`src/rtl/max_reduce_seq_if.sv`:
```
// Operand interface between the running-maximum reducer and its producer/consumer.
// The slave modport is the reducer side; the master modport drives beats and observes the result.
interface max_reduce_seq_if #(
  parameter int DATAWIDTH = 16,
  parameter int CNTW      = 8
);
  logic                 start;
  logic [CNTW-1:0]      num_beats;
  logic                 in_valid;
  logic                 in_ready;
  logic [DATAWIDTH-1:0] a_inp0;
  logic [DATAWIDTH-1:0] a_inp1;
  logic [DATAWIDTH-1:0] a_inp2;
  logic [DATAWIDTH-1:0] a_inp3;
  logic [DATAWIDTH-1:0] max_out;
  logic                 max_valid;
  logic                 busy;

  modport master (
    output start, num_beats, in_valid, a_inp0, a_inp1, a_inp2, a_inp3,
    input  in_ready, max_out, max_valid, busy
  );

  modport slave (
    input  start, num_beats, in_valid, a_inp0, a_inp1, a_inp2, a_inp3,
    output in_ready, max_out, max_valid, busy
  );
endinterface

```
`src/rtl/max_reduce_seq.sv`:
```
// Sequential FP16 running-maximum reducer: four lanes per beat, a registered lane-max
// stage feeding a running-max register that drives the softmax x-minus-max operand.
module max_reduce_seq #(
  parameter int DATAWIDTH = 16,
  parameter int CNTW      = 8
) (
  input logic              clk,
  input logic              resetn,
  max_reduce_seq_if.slave  bus
);

  typedef enum logic [1:0] {
    S_IDLE  = 2'd0,
    S_ACCUM = 2'd1,
    S_DRAIN = 2'd2,
    S_DONE  = 2'd3
  } state_t;

  // Sign-magnitude mapped to an unsigned key so one integer compare gives the total order;
  // both zeros share one key so they compare equal.
  function automatic logic [DATAWIDTH-1:0] orderKey(input logic [DATAWIDTH-1:0] v);
    logic [DATAWIDTH-2:0] mag;
    mag = v[DATAWIDTH-2:0];
    if (mag == '0) begin
      orderKey = {1'b1, {(DATAWIDTH-1){1'b0}}};
    end else if (v[DATAWIDTH-1]) begin
      orderKey = {1'b0, ~mag};
    end else begin
      orderKey = {1'b1, mag};
    end
  endfunction

  function automatic logic isGreater(input logic [DATAWIDTH-1:0] a,
                                     input logic [DATAWIDTH-1:0] b);
    isGreater = orderKey(a) > orderKey(b);
  endfunction

  state_t               r_state;
  logic [CNTW-1:0]      r_count;
  logic                 r_inReady;
  logic                 r_busy;
  logic                 r_maxValid;
  logic                 r_s1Valid;
  logic                 r_first;
  logic [DATAWIDTH-1:0] r_laneMax;
  logic [DATAWIDTH-1:0] r_running;

  logic                 w_accept;
  logic                 w_startAccept;
  logic [DATAWIDTH-1:0] w_max01;
  logic [DATAWIDTH-1:0] w_max23;
  logic [DATAWIDTH-1:0] w_laneMax;

  assign w_accept      = r_inReady & bus.in_valid;
  assign w_startAccept = (r_state == S_IDLE) && bus.start && (bus.num_beats != '0);

  // Lower lane index is kept on ties at every level of the tree.
  assign w_max01   = isGreater(bus.a_inp1, bus.a_inp0) ? bus.a_inp1 : bus.a_inp0;
  assign w_max23   = isGreater(bus.a_inp3, bus.a_inp2) ? bus.a_inp3 : bus.a_inp2;
  assign w_laneMax = isGreater(w_max23, w_max01) ? w_max23 : w_max01;

  always_ff @(posedge clk or negedge resetn) begin
    if (!resetn) begin
      r_state    <= S_IDLE;
      r_count    <= '0;
      r_inReady  <= 1'b0;
      r_busy     <= 1'b0;
      r_maxValid <= 1'b0;
    end else begin
      r_maxValid <= 1'b0;
      case (r_state)
        S_IDLE: begin
          if (w_startAccept) begin
            r_state   <= S_ACCUM;
            r_count   <= bus.num_beats;
            r_busy    <= 1'b1;
            r_inReady <= 1'b1;
          end
        end
        S_ACCUM: begin
          if (w_accept) begin
            r_count <= r_count - 1'b1;
            if (r_count == CNTW'(1)) begin
              r_state   <= S_DRAIN;
              r_inReady <= 1'b0;
            end
          end
        end
        S_DRAIN: begin
          r_state <= S_DONE;
        end
        S_DONE: begin
          r_state    <= S_IDLE;
          r_maxValid <= 1'b1;
          r_busy     <= 1'b0;
        end
        default: begin
          r_state <= S_IDLE;
        end
      endcase
    end
  end

  // The first beat after a start overwrites the running max, so nothing survives from an older vector.
  always_ff @(posedge clk or negedge resetn) begin
    if (!resetn) begin
      r_s1Valid <= 1'b0;
      r_first   <= 1'b0;
      r_laneMax <= '0;
      r_running <= '0;
    end else begin
      r_s1Valid <= w_accept;
      if (w_accept) begin
        r_laneMax <= w_laneMax;
      end
      if (w_startAccept) begin
        r_first <= 1'b1;
      end
      if (r_s1Valid) begin
        if (r_first || isGreater(r_laneMax, r_running)) begin
          r_running <= r_laneMax;
        end
        r_first <= 1'b0;
      end
    end
  end

  assign bus.in_ready  = r_inReady;
  assign bus.busy      = r_busy;
  assign bus.max_valid = r_maxValid;
  assign bus.max_out   = r_running;

endmodule

```
`src/flat_wrapper.sv`:
```
// flat-port wrapper written by rule: the top's interface ports become plain ports
module max_reduce_seq_flat 
#(
  parameter int DATAWIDTH = 16,
  parameter int CNTW      = 8
)
  (clk, resetn, bus_start, bus_num_beats, bus_in_valid, bus_a_inp0, bus_a_inp1, bus_a_inp2, bus_a_inp3, bus_in_ready, bus_max_out, bus_max_valid, bus_busy);
  max_reduce_seq_if #(.DATAWIDTH(DATAWIDTH), .CNTW(CNTW)) bus_i ();
  input logic clk;
  input logic resetn;
  input wire logic [$bits(bus_i.start)-1:0] bus_start;
  input wire logic [$bits(bus_i.num_beats)-1:0] bus_num_beats;
  input wire logic [$bits(bus_i.in_valid)-1:0] bus_in_valid;
  input wire logic [$bits(bus_i.a_inp0)-1:0] bus_a_inp0;
  input wire logic [$bits(bus_i.a_inp1)-1:0] bus_a_inp1;
  input wire logic [$bits(bus_i.a_inp2)-1:0] bus_a_inp2;
  input wire logic [$bits(bus_i.a_inp3)-1:0] bus_a_inp3;
  output wire logic [$bits(bus_i.in_ready)-1:0] bus_in_ready;
  output wire logic [$bits(bus_i.max_out)-1:0] bus_max_out;
  output wire logic [$bits(bus_i.max_valid)-1:0] bus_max_valid;
  output wire logic [$bits(bus_i.busy)-1:0] bus_busy;
  assign bus_i.start = bus_start;
  assign bus_i.num_beats = bus_num_beats;
  assign bus_i.in_valid = bus_in_valid;
  assign bus_i.a_inp0 = bus_a_inp0;
  assign bus_i.a_inp1 = bus_a_inp1;
  assign bus_i.a_inp2 = bus_a_inp2;
  assign bus_i.a_inp3 = bus_a_inp3;
  assign bus_in_ready = bus_i.in_ready;
  assign bus_max_out = bus_i.max_out;
  assign bus_max_valid = bus_i.max_valid;
  assign bus_busy = bus_i.busy;
  max_reduce_seq #(.DATAWIDTH(DATAWIDTH), .CNTW(CNTW)) u_core (.clk(clk), .resetn(resetn), .bus(bus_i));
endmodule
```
`config.mk`:
```
export PLATFORM = ihp-sg13g2
export DESIGN_NAME = max_reduce_seq_flat
export DESIGN_NICKNAME = d
export VERILOG_FILES = /design/src/rtl/max_reduce_seq_if.sv /design/src/rtl/max_reduce_seq.sv /design/src/flat_wrapper.sv
export SDC_FILE = /design/constraint.sdc
export NUM_CORES = 1
export LEC_CHECK = 0
export ABC_CLOCK_PERIOD_IN_PS = 3470
export BUFFER_PORTS_ARGS = -buffer_cell sg13g2_buf_1
export CAP_MARGIN = 20
export CELL_PAD_IN_SITES_DETAIL_PLACEMENT = 1
export CELL_PAD_IN_SITES_GLOBAL_PLACEMENT = 2
export CORE_MARGIN = 18
export CORE_UTILIZATION = 35
export CTS_BUF_LIST = sg13g2_buf_4
export CTS_CLUSTER_DIAMETER = 40
export DETAILED_ROUTE_END_ITERATION = 10
export PLACE_DENSITY_LB_ADDON = 0.1
export SLEW_MARGIN = 0
export SYNTH_ARGS = -nofsm -noshare
export SYNTH_HDL_FRONTEND = slang
export SYNTH_SLANG_ARGS = --single-unit
```
`constraint.sdc`:
```
create_clock -name clk -period 3.47 [get_ports clk]
set_input_delay 0.8675 -clock clk [delete_from_list [all_inputs] [get_ports clk]]
set_output_delay 0.8675 -clock clk [all_outputs]
set_load 0.05 [all_outputs]
```
---- Yosys cells after proc, flatten, opt, wreduce, memory -nomap -nowiden ----
Index checks and enable logic that the tools add are counted.
storage, ports and cells
  flip-flop bits (word level) ............. 47
  bits of input ports ..................... 76
cells by class
  add/sub/neg operators ................... 1
  $lt $le $gt $ge ......................... 4
  equal/unequal tests ..................... 7
  multiplexer cells ....................... 35
  bitwise gates (word level) .............. 9
  reductions and logical operators ........ 21
operators with widths
  kind                   number
  $mux W16               21
  $logic_not A15 Y1      8
  $not A15 Y15           8
  $gt A16 B16 Y1         4
  $mux W8                2
  $pmux W8 S2            1
  $eq A8 B1 Y1 const B   1
  $pmux W2 S4            1
  $reduce_bool A8 Y1     1
  $sub A8 B1 Y8 const B  1
  $mux W2                3
  $ne A2 B1 Y1 const B   3
  $reduce_and A3 Y1      2
  $reduce_bool A2 Y1     3
  $mux W1                5
  $eq A2 B2 Y1 const B   2
  $pmux W1 S2            2
  $reduce_and A2 Y1      2
  $reduce_and A4 Y1      1
  $eq A2 B1 Y1 const B   1
  $logic_and A1 B1 Y1    2
  $logic_not A2 Y1       1
  $and A1 B1 Y1          1
  $logic_or A1 B1 Y1     1

---- Longest topological paths before layout ----
Gate-level depths: netlist of the first run.
  depth in word-level cells ............... 10
  gate-level depth with buffers ........... 26
  depth with buffers taken out ............ 16

---- Worst setup path before layout of the first run ----
No wires, ideal clock.
  path type ............................... input to register
  start point ............................. in bus_a_inp0[10]
  end point ............................... reg u_core.r_laneMax[10]
  setup time .............................. 138 ps
  arrival time ............................ 3597 ps
  setup slack ............................. -264 ps
  stages on the path ...................... 23
  path buffers ............................ 8
  cell sequence ........................... buf_8 > nor4_2 > nand4_1 > buf_4 > a221oi_1 > nor4_2 > a221oi_1 > a21oi_1 > or4_1 > buf_4 > nand3_1 > buf_8 > buf_8 > buf_2 > mux2_1 > a221oi_1 > a21oi_1 > or4_1 > a21o_1 > a21o_1 > buf_4 > buf_8 > a221oi_1
on the way
  longest elaborated chain between the ends .. 10
  elaborated cells between the ends (all ways) .. 12
  those cells by class .................... order compare: 2; mux: 6; bitwise: 2; reduce/logical: 2
ends and longest elaborated chain
  element                                                                 line                   RTL
  start, declared                                                         flat_wrapper.sv:14     input wire logic [$bits(bus_i.a_inp0)-1:0] bus_a_inp0;
  parallel branches: the longest is 4 deep, another holds $gt A16 B16 Y1  n/a
  $mux W16 *                                                              max_reduce_seq.sv:58   assign w_max01 = isGreater(bus.a_inp1, bus.a_inp0) ? bus.a_inp1 : bus.a_inp0;
  parallel branches: the longest is 4 deep, another holds $gt A16 B16 Y1  n/a
  $mux W16 *                                                              max_reduce_seq.sv:60   assign w_laneMax = isGreater(w_max23, w_max01) ? w_max23 : w_max01;
  end signal, assigned                                                    max_reduce_seq.sv:114  r_laneMax <= w_laneMax;
  end, declared                                                           max_reduce_seq.sv:45   logic [DATAWIDTH-1:0] r_laneMax;
Mark *: on every way between the ends.
A chain may end at the register's enable or synchronous reset.

---- Worst setup path in the final report of the first run ----
  start point ............................. in bus_a_inp1[7]
  end point ............................... reg u_core.r_laneMax[7]
on the way
  longest elaborated chain between the ends .. 10
  elaborated cells between the ends (all ways) .. 12
  those cells by class .................... order compare: 2; mux: 6; bitwise: 2; reduce/logical: 2
ends and longest elaborated chain
  element                                                                 line                  RTL
  start, declared                                                         flat_wrapper.sv:15    input wire logic [$bits(bus_i.a_inp1)-1:0] bus_a_inp1;
  parallel branches: the longest is 4 deep, another holds $gt A16 B16 Y1  n/a
  $mux W16 *                                                              max_reduce_seq.sv:58
  parallel branches: the longest is 4 deep, another holds $gt A16 B16 Y1  n/a
  $mux W16 *                                                              max_reduce_seq.sv:60
Marks and branches as above.

==> results of run 1 <==
==> kinds of logic (layout without fill, tap and decap cells) <==
group,after synthesis,after routing,share of synthesized area
buffers and inverters,195,695,0.1230
AO/OA/AOI/OAI,341,341,0.2221
XOR/XNOR,95,95,0.08430
multiplexers,98,98,0.1113
AND/OR/NAND/NOR,565,565,0.3186
flip-flops,47,47,0.1408
==> through the flow <==
step | power, mW | worst slack [ns]
floorplan | 3.115 | -0.1809
global placement | 3.724 | -0.6539
detailed placement | 3.781 | -0.6874
CTS | 4.054 | -0.2754
global route | 4.410 | -0.5199
finish | 4.079 | -0.3257
==> area by class of cell <==
type	count	area, µm²
inverters	56	304.8
clock inverters	1	5.443
repair buffers	629	5416
flip-flops and latches	47	2302
multi-input cells	1099	12180
clock buffers	9	130.6
fillers	3602	25280
==> per-layer routing <==
layer	share of wire	wire length, µm	track usage
Metal5	0.00014	7	0
Metal4	0.028	1444	0.0004727
Metal3	0.42	21780	0.1575
Metal2	0.55	28270	0.2732
==> flip-flops by register name (all words and copies together), names as in the netlist <==
name                  flops
u_core.bus.max_out       16
u_core.r_laneMax         16
u_core.r_count            8
u_core.r_state            2
u_core.bus.busy           1
u_core.bus.in_ready       1
u_core.bus.max_valid      1
u_core.r_first            1
u_core.r_s1Valid          1
==> worst reg2reg max path, stage by stage (launching register included) <==
cell,delay [ns]
dfrbpq_1,0.26
nor4_1,0.25
nand4_1,0.30
buf_1,0.18
mux2_1,0.15
nor2_1,0.12
o21ai_1,0.09
a21oi_1,0.10
o21ai_1,0.08
o21ai_1,0.07
a21oi_1,0.11
nor2_1,0.07
o21ai_1,0.07
o21ai_1,0.07
a21oi_1,0.08
nor2b_1,0.31
buf_2,0.25
mux2_1,0.19
==> cell usage in the layout, fill, tap and decap left out, types with 5 or more instances in the layout <==
cell	Yosys	routed
buf_1	55	511
o21ai_1	127	127
nor2_1	118	117
nand2_1	108	104
mux2_1	95	89
a21oi_1	74	69
buf_2	39	68
a221oi_1	63	63
inv_1	56	57
xnor2_1	51	51
nor2b_1	49	48
dfrbpq_1	47	47
a22oi_1	46	46
xor2_1	44	44
nand2b_1	43	43
nand3_1	40	40
nor3_1	42	37
and2_1	34	34
a21o_1	30	30
buf_8	23	30
buf_4	19	26
nand4_1	23	23
nor4_1	23	20
nor4_2	11	14
and4_1	16	13
or2_1	12	12
nand3b_1	12	12
or3_1	11	11
nor3_2	4	9
and3_1	8	8
mux2_2	1	7
or4_1	6	6
nand2_2	1	5
a21oi_2	0	5
==> what timing repair did <==
item                                    4_1_cts  5_1_grt
cloned                                        0        0
pin swaps                                    35       49
endpoints found under the setup margin       16       16
resized for setup                            41       27
setup buffers                                17       22
==> report_power, final <==
part	internal, mW	switching [mW]
sequential	1.07	0.219
combinational	1.14	1.42
clock	0.0962	0.122
==> path summary, 6_finish.rpt <==
path	start	to	slack, ns	cells after the start
setup reg to reg	u_core.bus.max_out[14]	u_core.bus.max_out[15]	0.60	17
max in group asynchronous	resetn	u_core.r_count[1]	1.92	3
hold / removal	u_core.r_s1Valid	u_core.r_first	0.25	1
setup / recovery	bus_a_inp1[7]	u_core.r_laneMax[7]	-0.33	24
hold reg to reg	u_core.r_s1Valid	u_core.r_first	0.25	1
min in group asynchronous	resetn	u_core.bus.max_out[7]	1.01	1
==> cell usage after synthesis <==
library cell  count  share of area
a21o_1           30          0.023
a21o_2            1        0.00089
a21oi_1          74          0.041
a221oi_1         63          0.056
a22oi_1          46          0.031
and2_1           34          0.019
and2_2            1        0.00067
and3_1            8         0.0062
and3_2            1        0.00078
and4_1           16          0.014
buf_1            55          0.024
buf_16            3         0.0083
buf_2            39          0.022
buf_4            19          0.017
buf_8            23          0.033
dfrbpq_1         47           0.14
inv_1            56          0.019
mux2_1           95           0.11
mux2_2            1         0.0012
mux4_1            2         0.0047
nand2_1         108          0.048
nand2_2           1        0.00067
nand2b_1         43          0.024
nand3_1          40          0.022
nand3b_1         12         0.0093
nand4_1          23          0.015
nor2_1          118          0.052
nor2_2            2         0.0013
nor2b_1          49          0.027
nor3_1           42          0.023
nor3_2            4         0.0040
nor4_1           23          0.015
nor4_2           11          0.015
o21ai_1         127          0.070
or2_1            12         0.0067
or3_1            11         0.0085
or4_1             6         0.0053
xnor2_1          51          0.045
xor2_1           44          0.039
==> flow_summary.rst, run 1 <==
.. list-table::
   :header-rows: 1

   * - Metric
     - Value
   * - Worst-case headroom to the max-slew limit
     - 0.7950
   * - Share of cells above drive strength 1
     - 0.09614
   * - Worst path slowest cell
     - and4_2
   * - Final Worst Setup Slack
     - -0.3257 ns
   * - Weighted congestion reported at the end of routability-driven placement
     - 0.5063
   * - Sum of net half-perimeters after detailed placement
     - 44420 µm
   * - Total Neg Setup Slack
     - -4.740 ns
   * - Yosys synthesis warning count
     - 1
   * - Placed cell area
     - between 15000 and 20000 µm²
   * - Path category of the worst min-delay check
     - flop to flop
   * - Via count of the first global-routing pass
     - 11690
   * - Sort of element at the start of the critical path
     - input pin
   * - Die Ht
     - 252.2 µm
   * - Worst path cell trace
     - buf_16 -> nor4_2 -> and4_2 -> buf_8 -> buf_8 -> nor4_1 -> nor4_1 -> o21ai_1 -> and4_1 -> a22oi_1 -> nand3_1 -> buf_2 -> buf_8 -> buf_8 -> mux2_1 -> a22oi_1 -> buf_1 -> nand2b_1 -> a221oi_1 -> a221oi_1 -> buf_2 -> a21o_1 -> buf_8 -> a221oi_1
   * - Final setup violation count
     - 16
   * - Number of rows created at floorplan
     - 56
   * - Number of cells produced by synthesis
     - around 1300
   * - Most used cell, CP
     - buf_8
   * - # nets final
     - 1918
   * - Overall overflow remaining after global route
     - 0
   * - Maximum fanout along the worst path
     - 8
   * - Clock Skews
     - between 0.008 and 0.009 ns
   * - TritonRoute pass-1 iters
     - 5
   * - I/O pin count
     - 95
   * - Pin count of the biggest net entering global routing
     - 9
   * - Req. time, crit path
     - between 3 and 4 ns
   * - Cts bufs inserted
     - 9
   * - Port-buffer cells
     - 94
   * - Post-synthesis cell type count
     - 39
   * - Buffers & Inverters on Critical Path
     - 9
   * - Pins over their fanout limit
     - 0
   * - Die Span X
     - 252.2 µm
   * - Clock root buffer master
     - buf_4
   * - Total global routing track utilization
     - 0.1047
   * - Later-pin clock latency in the skew report
     - around 0.25 ns
   * - Outcome
     - finished with violations
   * - Sequential fraction of the synthesis area
     - 0.1408
   * - Clock Pin Slew Worst Setup and Hold Paths
     - about 0.050 ns
   * - TritonCTS clock tree
     - built
   * - Crit path max-delay family
     - simple AND/OR/NAND/NOR gates
   * - Total power divided by cell area
     - 200.6 nW/µm²
   * - Layout Cell Area excl Fill
     - 20340 µm²
   * - Cell total after placement
     - 1796
   * - Hold_buf cts
     - 0
   * - Final wirelength
     - 51510 µm
   * - WL/cell
     - 27.98 µm
   * - Final hold slack
     - 0.2522 ns
   * - Violation count after the first detailed-routing iteration
     - 701
   * - Number of antenna violations at the first check in global routing
     - 0
   * - DRC
     - 0
   * - Category of the most critical setup path
     - input pin to flop
   * - Growth of design area from synthesis to finish
     - 24.32%
   * - Synthesized flop and latch total
     - 47
   * - Global-route wire length before repair
     - 79650 µm
   * - Critical Path AT
     - 3.89 ns
   * - Count of pins over their slew limit
     - 0
   * - Maximum buffer depth of the clock tree
     - 2
   * - Peak ir drop on the vdd network
     - 3.665 mV
   * - Total nets after synthesis
     - 1417
   * - Starting utilization of the core area
     - 0.3586
   * - Violations in the final reports
     - negative setup slack
   * - Critical path's largest stage delay
     - 0.26 ns
   * - Core Area
     - ~46000 µm²
   * - Static leakage
     - roughly 1500 nW
   * - CTS H-Tree Depth
     - 3
   * - Max Cap Viol
     - 0
   * - Crit end category
     - flop
   * - Post-route non-filler standard cell count
     - 1841
   * - Diodes inserted
     - 0
   * - Tap cells
     - 0
   * - Time the final worst path needs with I/O delays and setup
     - around 3.8 ns
   * - Mean post-synth cell area
     - 12.20 µm²
   * - Number of sinks on the clock net
     - 47
   * - Number of nets with antenna violations after routing
     - 0
   * - Transition at the pin with the smallest max-transition slack
     - 0.5140 ns
   * - Highest attainable clock frequency
     - about 260 MHz
   * - Setup repair after global routing missed its margin
     - yes
   * - Post-Synthesis Cell Area
     - 16360 µm²
   * - Via count
     - about 11000
   * - Full die area
     - 63600 µm²
   * - Share of the clock period used by the worst path after layout
     - 1.094
   * - Share of the core filled with cells
     - 0.4458
   * - Final hold violations
     - 0
   * - Per-cell via count in the routed design
     - 6.133
Note: power is estimated with default switching activity, not from simulation.
==> inputs of run 2 (changes only) <==
--- a/config.mk
+++ b/config.mk
@@ -5,13 +5,14 @@
 export SDC_FILE = /design/constraint.sdc
 export NUM_CORES = 1
 export LEC_CHECK = 0
+export ABC_AREA = 1
 export ABC_CLOCK_PERIOD_IN_PS = 3470
 export BUFFER_PORTS_ARGS = -buffer_cell sg13g2_buf_1
 export CAP_MARGIN = 20
 export CELL_PAD_IN_SITES_DETAIL_PLACEMENT = 1
 export CELL_PAD_IN_SITES_GLOBAL_PLACEMENT = 2
 export CORE_MARGIN = 18
-export CORE_UTILIZATION = 35
+export CORE_UTILIZATION = 33
 export CTS_BUF_LIST = sg13g2_buf_4
 export CTS_CLUSTER_DIAMETER = 40
 export DETAILED_ROUTE_END_ITERATION = 10
==> run 2 against run 1 <==
  * The flow still finishes with violations (negative setup slack)
  * Clock-buffer cell count is the same
  * Clock power is essentially flat
  * Via count shrank 34%
  * Register-to-register slack gained 0.14 ns
  * Non-clock buffer count shrank 230
  * Critical endpoint unchanged
  * Sequential share of layout area grew 3.5 points
  * Routed wire length shrank 39%
  * Synthesized cell count shrank 19%
  * Clock skew shrank 0.0026 ns
  * Global-route usage shrank 2.5 points
  * Die area shrank 19%
==> flow_summary.rst, run 2 <==
.. list-table::
   :header-rows: 1

   * - Metric
     - Value
   * - Outcome
     - finished with violations
   * - Violations in the final reports
     - negative setup slack
   * - Later-pin clock latency in the skew report
     - 0.24 ns (about the same)
   * - Number of rows created at floorplan
     - 50 (-11%)
   * - Pin count of the biggest net entering global routing
     - 9 (unchanged)
   * - Post-Synthesis Cell Area
     - 12110 µm² (-26%)
   * - Starting utilization of the core area
     - 0.3354 (-0.02315)
   * - Per-cell via count in the routed design
     - 5.096 (-17%)
   * - Share of the clock period used by the worst path after layout
     - 1.066 (-0.02772)
   * - Critical path's largest stage delay
     - 0.15 ns (-0.11 ns)
   * - Total power divided by cell area
     - 238.8 nW/µm² (+19%)
   * - Share of cells above drive strength 1
     - 0.1941 (+0.09794)
   * - DRC
     - 0 (unchanged)
   * - Cts bufs inserted
     - 9 (unchanged)
   * - Category of the most critical setup path
     - input pin to flop
   * - TritonRoute pass-1 iters
     - 4 (-1)
   * - Core Area
     - 36110 µm² (-21%)
   * - Synth top area cells
     - dfrbpq_1 19%, nand2_1 16%, xor2_1 11%
   * - WL/cell
     - 21.58 µm (-23%)
   * - Overall overflow remaining after global route
     - 0 (unchanged)
   * - Pins over their fanout limit
     - 0 (unchanged)
   * - Sequential fraction of the synthesis area
     - 0.1901 (+0.04935)
   * - Synthesized flop and latch total
     - 47 (unchanged)
   * - Number of nets with antenna violations after routing
     - 0 (unchanged)
   * - Share of the synthesized area in the top cell type
     - 0.1901 (+0.04935)
   * - Weighted congestion reported at the end of routability-driven placement
     - 0.5442 (+7.5%)
   * - Final hold violations
     - 0 (unchanged)
   * - Die Span X
     - 227.6 µm (-9.8%)
   * - Via count
     - 7404 (-34%)
   * - Total nets after synthesis
     - 1167 (-18%)
   * - List of most frequent post-synthesis cells
     - 261 x nand2_1, 107 x nor2_1, 96 x inv_1
   * - Port-buffer cells
     - 94 (unchanged)
   * - Area of the multi-input gates
     - 8845 µm² (-27%)
   * - Mean post-synth cell area
     - 11.10 µm² (-9.0%)
   * - Area taken by flip-flops and latches
     - 2302 µm² (unchanged)
   * - End point of the most critical hold path
     - u_core.r_first
   * - Most used cells in the layout excluding fill and tap cells
     - 329 x buf_1, 223 x nand2_1, 109 x nand2_2
   * - Yosys synthesis warning count
     - 1 (unchanged)
   * - Post-synth top flop
     - dfrbpq_1
   * - Number of antenna violations at the first check in global routing
     - 0 (unchanged)
   * - Req. time, crit path
     - 3.59 ns (+0.03 ns)
   * - Static leakage
     - 1211 nW (-19%)
   * - Time the final worst path needs with I/O delays and setup
     - 3.700 ns (-0.09620 ns)
   * - Sort of element at the start of the critical path
     - input pin
   * - Setup repair after global routing missed its margin
     - yes
   * - Critical Path AT
     - 3.82 ns (-0.07 ns)
   * - Startpoint of the most critical hold path
     - u_core.r_s1Valid
   * - Diodes inserted
     - 0 (unchanged)
   * - Sum of net half-perimeters after detailed placement
     - 27090 µm (-39%)
   * - Final hold slack
     - 0.2508 ns (-0.001422 ns)
   * - Worst-case headroom to the max-slew limit
     - 0.8794 (+0.08446)
   * - Number of cells produced by synthesis
     - 1091 (-19%)
   * - Total design power
     - 3.699 mW (-9.3%)
   * - TritonCTS clock tree
     - built
   * - Cell type with the highest aggregate area in the netlist
     - dfrbpq_1
   * - Crit end category
     - flop
   * - Highest attainable clock frequency
     - 270.3 MHz (+2.6%)
   * - Most used cell, CP
     - nand2_2
   * - Via count of the first global-routing pass
     - 8046 (-31%)
   * - Filler cells
     - 2913 (-19%)
   * - Die Ht
     - 227.6 µm (-9.8%)
   * - Count of pins over their slew limit
     - 0 (unchanged)
   * - Final setup violation count
     - 16 (unchanged)
   * - # nets final
     - 1530 (-20%)
   * - Tap cells
     - 0 (unchanged)
   * - Most frequent standard cell in the layout excluding fill and tap cells
     - buf_1
   * - Number of sinks on the clock net
     - 47 (unchanged)
   * - Transition at the pin with the smallest max-transition slack
     - 0.3023 ns (-0.2118 ns)
   * - Worst hold path depth
     - 1 (unchanged)
   * - Growth of design area from synthesis to finish
     - 27.89%
   * - I/O pin count
     - 95 (unchanged)
   * - Total Neg Setup Slack
     - -3.346 ns (+1.394 ns)
   * - Path category of the worst min-delay check
     - flop to flop
   * - Peak ir drop on the vdd network
     - 4.703 mV (+28%)
   * - Critical R2R Capture
     - u_core.bus.max_out[6]
   * - Full die area
     - 51790 µm² (-19%)
   * - Global-route wire length before repair
     - 49650 µm (-38%)
   * - Most instantiated library cell after synthesis
     - nand2_1
   * - Max Cap Viol
     - 0 (unchanged)
   * - Reg-to-reg critical path startpoint
     - u_core.r_laneMax[0]
   * - Clock Pin Slew Worst Setup and Hold Paths
     - 0.05 ns (about the same)
   * - Final wirelength
     - 31350 µm (-39%)
   * - CTS H-Tree Depth
     - 3 (unchanged)
   * - Post-synthesis cell type count
     - 36 (-7.7%)
   * - Clock Skews
     - 0.006396 ns (-0.002598 ns)
   * - Violation count after the first detailed-routing iteration
     - 255 (-64%)
   * - Maximum buffer depth of the clock tree
     - 2 (unchanged)
   * - Reg2Reg Depth
     - 17 (unchanged)
   * - Final Worst Setup Slack
     - -0.2295 ns (+0.09620 ns)
   * - Worst path slowest cell
     - nand3b_1
   * - Clock root buffer master
     - buf_4
   * - Maximum fanout along the worst path
     - 7 (-1)
   * - Total global routing track utilization
     - 0.08004 (-0.02462)
   * - Register-to-register setup slack
     - 0.74 ns (+0.14 ns)
run 2: cell count changes after synthesis, sizes merged, moves of 46 or more:
cell / previous run / this run
xor2: 44 / 90
mux2: 96 / 5
a221oi: 63 / 0
buf: 139 / 46
o21ai: 127 / 39
nand2: 109 / 332
inv: 56 / 102
run 2: timing repair:
item	in CTS	in global routing
pin swaps	51	52
hold buffers	0	0
gates resized for setup	53	71
setup buffers	14	23
endpoints found under the setup margin	16	16
run 2: report_power, final:
part | internal [mW] | switching, mW | total (mW)
clock network | 0.0962 | 0.120 | 0.218
registers | 1.04 | 0.144 | 1.19
logic | 0.986 | 1.31 | 2.29
total | 2.13 | 1.57 | 3.70
run 2: worst max path at each step:
| stage | startpoint | to | cells past startpoint |
|---|---|---|---|
| after detailed placement | bus_a_inp3[11] | u_core.r_laneMax[11] | 33 |
| after CTS | bus_a_inp3[7] | u_core.r_laneMax[11] | 35 |
| after global placement | bus_a_inp3[11] | u_core.r_laneMax[11] | 34 |
| after floorplan | bus_a_inp3[10] | u_core.r_laneMax[6] | 35 |
| after global routing | bus_a_inp2[14] | u_core.r_laneMax[1] | 34 |
| final | bus_a_inp2[3] | u_core.r_laneMax[7] | 37 |
run 2: logic make-up (layout without fill, tap and decap cells):
| family | Yosys count | count (layout) | share of synthesized area |
|---|---|---|---|
| AO/OA/AOI/OAI | 99 | 99 | 0.07668 |
| XOR/XNOR | 126 | 126 | 0.1510 |
| buffers and inverters | 149 | 511 | 0.1041 |
| flip-flops | 47 | 47 | 0.1901 |
| multiplexers | 5 | 5 | 0.007491 |
| AND/OR/NAND/NOR | 665 | 665 | 0.4706 |
run 2: cell type report:
cell class,count,share of cell area
Clock buffer,9,0.008434
Clock inverter,1,0.0003514
Inverter,102,0.03702
Multi-Input combinational cell,895,0.5710
Sequential cell,47,0.1486
Timing Repair Buffer,399,0.2345
run 2: through the flow:
step | setup WS, ns | cells | util | cell area, µm²
final | -0.2295 | 1453 | 0.4290 | 15490
after global routing | -0.4637 | 1453 | 0.4290 | 15490
after CTS | -0.1476 | 1430 | 0.4139 | 14950
after detailed placement | -0.5821 | 1406 | 0.4003 | 14450
after global placement | -0.5501 | 1406 | 0.4003 | 14450
after floorplan | 0.0005884 | 1091 | - | 12200
run 2: critical path, delay by kind of cell:
family / cells / cell delay, ns
AOI/OAI and AO/OA: 2 / 0.13
and+or+nand+nor: 26 / 1.91
buffers and inverters: 9 / 0.89
run 2: metal layers:
layer,global-route usage,vias up,wire length (µm)
Metal1,-,4178,-
Metal4,0,0,173
Metal2,0.2000,3200,17560
Metal5,0,-,0
Metal3,0.1277,26,13620
==> inputs of run 3 (changes only) <==
--- a/config.mk
+++ b/config.mk
@@ -6,14 +6,13 @@
 export NUM_CORES = 1
 export LEC_CHECK = 0
 export ABC_AREA = 1
-export ABC_CLOCK_PERIOD_IN_PS = 3470
 export BUFFER_PORTS_ARGS = -buffer_cell sg13g2_buf_1
 export CAP_MARGIN = 20
 export CELL_PAD_IN_SITES_DETAIL_PLACEMENT = 1
 export CELL_PAD_IN_SITES_GLOBAL_PLACEMENT = 2
 export CORE_MARGIN = 18
 export CORE_UTILIZATION = 33
-export CTS_BUF_LIST = sg13g2_buf_4
+export CTS_BUF_LIST = sg13g2_buf_16
 export CTS_CLUSTER_DIAMETER = 40
 export DETAILED_ROUTE_END_ITERATION = 10
 export PLACE_DENSITY_LB_ADDON = 0.1
==> run 3 against run 2 <==
  * The flow still finishes with violations (negative setup slack)
  * Utilization increased by 0.62 points
  * Non-clock buffer count fell by 9
  * First-iteration DRC count is 3.9% lower
  * Critical path type unchanged
  * Die area is the same
  * Global-route usage hardly changed
  * Sequential power about the same
  * Clock skew decreased by 0.0026 ns
  * Total power grew 8.0%
  * Critical path depth unchanged
  * Maximum frequency shrank 1.3%
  * Setup slack worse by 0.049 ns
  * Largest power group unchanged
==> flow_summary.rst, run 3 (same netlist as run 2, synthesis figures left out) <==
.. list-table::
   :header-rows: 1

   * - Metric
     - Value
   * - Register-to-register setup slack
     - 0.76 ns (+0.02 ns)
   * - TritonRoute pass-1 iters
     - 4 (unchanged)
   * - Max Cap Viol
     - 0 (unchanged)
   * - Most frequent standard cell in the layout excluding fill and tap cells
     - buf_1
   * - WL/cell
     - 21.81 µm (+1.1%)
   * - Final hold violations
     - 0 (unchanged)
   * - Total power divided by cell area
     - 254.1 nW/µm² (+6.4%)
   * - Count of pins over their slew limit
     - 0 (unchanged)
   * - Final setup violation count
     - 16 (unchanged)
   * - Starting utilization of the core area
     - 0.3354 (unchanged)
   * - Most used cell, CP
     - nand2_2
   * - Clock Pin Slew Worst Setup and Hold Paths
     - 0.02 ns (-0.03 ns)
   * - Worst path slowest cell
     - nand3_1
   * - Most used cells in the layout excluding fill and tap cells
     - 321 x buf_1, 223 x nand2_1, 109 x nand2_2
   * - Highest attainable clock frequency
     - 266.7 MHz (-1.3%)
   * - Transition at the pin with the smallest max-transition slack
     - 0.2952 ns (-0.007108 ns)
   * - Overall overflow remaining after global route
     - 0 (unchanged)
   * - Critical path's largest stage delay
     - 0.13 ns (-0.02 ns)
   * - Clock root buffer master
     - buf_16
   * - Number of nets with antenna violations after routing
     - 0 (unchanged)
   * - Critical Path AT
     - 3.79 ns (-0.03 ns)
   * - WL Metal4
     - 189 µm (+9.2%)
   * - Req. time, crit path
     - 3.51 ns (-0.08 ns)
   * - Die Ht
     - 227.6 µm (unchanged)
   * - Launch point of the critical path
     - bus_a_inp2[3]
   * - Clock Skews
     - 0.003785 ns (-0.002611 ns)
   * - Critical R2R Capture
     - u_core.bus.max_out[6]
   * - Setup repair after global routing missed its margin
     - yes
   * - CTS H-Tree Depth
     - 3 (unchanged)
   * - Port-buffer cells
     - 94 (unchanged)
   * - Violation count after the first detailed-routing iteration
     - 245 (-3.9%)
   * - Diodes inserted
     - 0 (unchanged)
   * - TritonCTS clock tree
     - built
   * - Final hold slack
     - 0.2450 ns (-0.005733 ns)
   * - Violations in the final reports
     - negative setup slack
   * - Later-pin clock latency in the skew report
     - 0.16 ns (-0.08 ns)
   * - WL Metal2
     - 17690 µm (+0.78%)
   * - Pins over their fanout limit
     - 0 (unchanged)
   * - Pin count of the biggest net entering global routing
     - 9 (unchanged)
   * - Path category of the worst min-delay check
     - flop to flop
   * - Via count
     - 7418 (+0.19%)
   * - Reg-to-reg critical path startpoint
     - u_core.r_laneMax[0]
   * - Number of sinks on the clock net
     - 47 (unchanged)
   * - Weighted congestion reported at the end of routability-driven placement
     - 0.5442 (unchanged)
   * - I/O pin count
     - 95 (unchanged)
   * - Number of rows created at floorplan
     - 50 (unchanged)
   * - DRC
     - 0 (unchanged)
   * - Final wirelength
     - 31490 µm (+0.45%)
   * - # nets final
     - 1521 (-0.59%)
   * - Peak ir drop on the vdd network
     - 6.980 mV (+48%)
   * - Per-cell via count in the routed design
     - 5.137 (+0.81%)
   * - Last element of the critical path
     - u_core.r_laneMax[15]
   * - Cts bufs inserted
     - 9 (unchanged)
   * - Static leakage
     - 1209 nW (-0.18%)
   * - Startpoint of the most critical hold path
     - u_core.r_s1Valid
   * - Global-route wire length before repair
     - 49610 µm (about the same)
   * - Top metal layer carrying routed signals
     - Metal5
   * - Tap cells
     - 0 (unchanged)
   * - Total design power
     - 3.993 mW (+8.0%)
   * - Outcome
     - finished with violations
   * - Total global routing track utilization
     - 0.07998 (about the same)
   * - Core Area
     - 36110 µm² (unchanged)
   * - Full die area
     - 51790 µm² (unchanged)
   * - Sum of net half-perimeters after detailed placement
     - 27090 µm (unchanged)
   * - Hold_buf cts
     - 0 (unchanged)
   * - Sort of element at the start of the critical path
     - input pin
   * - Maximum buffer depth of the clock tree
     - 2 (unchanged)
   * - Maximum fanout along the worst path
     - 8 (+1)
   * - Die Span X
     - 227.6 µm (unchanged)
   * - Via count of the first global-routing pass
     - 8038 (-0.099%)
   * - Category of the most critical setup path
     - input pin to flop
   * - Worst-case headroom to the max-slew limit
     - 0.8823 (+0.002835)
   * - Number of antenna violations at the first check in global routing
     - 0 (unchanged)
   * - Growth of design area from synthesis to finish
     - 29.74%
   * - Time the final worst path needs with I/O delays and setup
     - 3.749 ns (+0.04942 ns)
   * - Share of the clock period used by the worst path after layout
     - 1.080 (+0.01424)
   * - Final Worst Setup Slack
     - -0.2790 ns (-0.04942 ns)
   * - Total length of routed Metal3 wires
     - 13590 µm (-0.28%)
   * - Crit end category
     - flop
   * - Share of cells above drive strength 1
     - 0.1960 (+0.001902)
   * - Reg2Reg Depth
     - 17 (unchanged)
==> run 3: cell types whose count changed in the layout (fill, tap and decap cells not counted) <==
cell,delta
nor2b_2,-2
a21oi_1,-1
buf_1,-8
buf_8,+1
a21oi_2,+1
nor3_2,-1
buf_16,+9
nor3_1,+1
nor2b_1,+2
inv_1,-4
buf_2,-2
inv_2,+4
buf_4,-9
==> run 3: timing repair <==
action / in CTS / in global routing
endpoints found under the setup margin: 16 / 16
setup buffers: 12 / 17
gates resized for setup: 47 / 78
pin swaps: 53 / 66
==> run 3: critical path, delay by kind of cell <==
family | cells | cell delay (ns)
compound gates | 1 | 0.05
buf+inv | 8 | 0.78
simple gates | 28 | 2.09
==> run 3: stage by stage <==
stage	std cells	util	instance area, µm²	setup TNS, ns	setup WS [ns]
floorplan	1091	-	12200	0	0.0005884
global placement	1406	0.4003	14450	-8.639	-0.5501
detailed placement	1406	0.4003	14450	-9.076	-0.5821
CTS	1428	0.4201	15170	-3.344	-0.2219
global route	1444	0.4352	15710	-9.259	-0.6029
finish	1444	0.4352	15710	-4.158	-0.2790
==> run 3: worst min path at each step <==
stage / to / slack, ns / depth (start not counted)
after global placement: u_core.r_first / 0.24 / 1
after global routing: u_core.r_first / 0.25 / 1
after floorplan: u_core.r_first / 0.23 / 1
final: u_core.r_first / 0.25 / 1
after detailed placement: u_core.r_first / 0.24 / 1
after CTS: u_core.r_first / 0.24 / 1
==> run 3: per-layer routing <==
metal | vias to the layer above | track usage
Metal1 | 4157 | -
Metal2 | 3217 | 0.2006
Metal3 | 40 | 0.1270
Metal4 | 4 | 0
Metal5 | - | 0
==> run 3: final cells by class <==
type                            count  area [µm²]
Inverter                          102       580.6
Clock inverter                      1       5.443
Multi-Input combinational cell    895        8836
Timing Repair Buffer              390        3580
Clock buffer                        9       408.2
Sequential cell                    47        2302
Fill cell                        2872       20390
==> run 3: report_power, final <==
part	total [mW]	internal (mW)	switching, mW
registers	1.19	1.05	0.144
clock network	0.542	0.377	0.164
logic	2.26	0.956	1.30
total	3.99	2.38	1.61
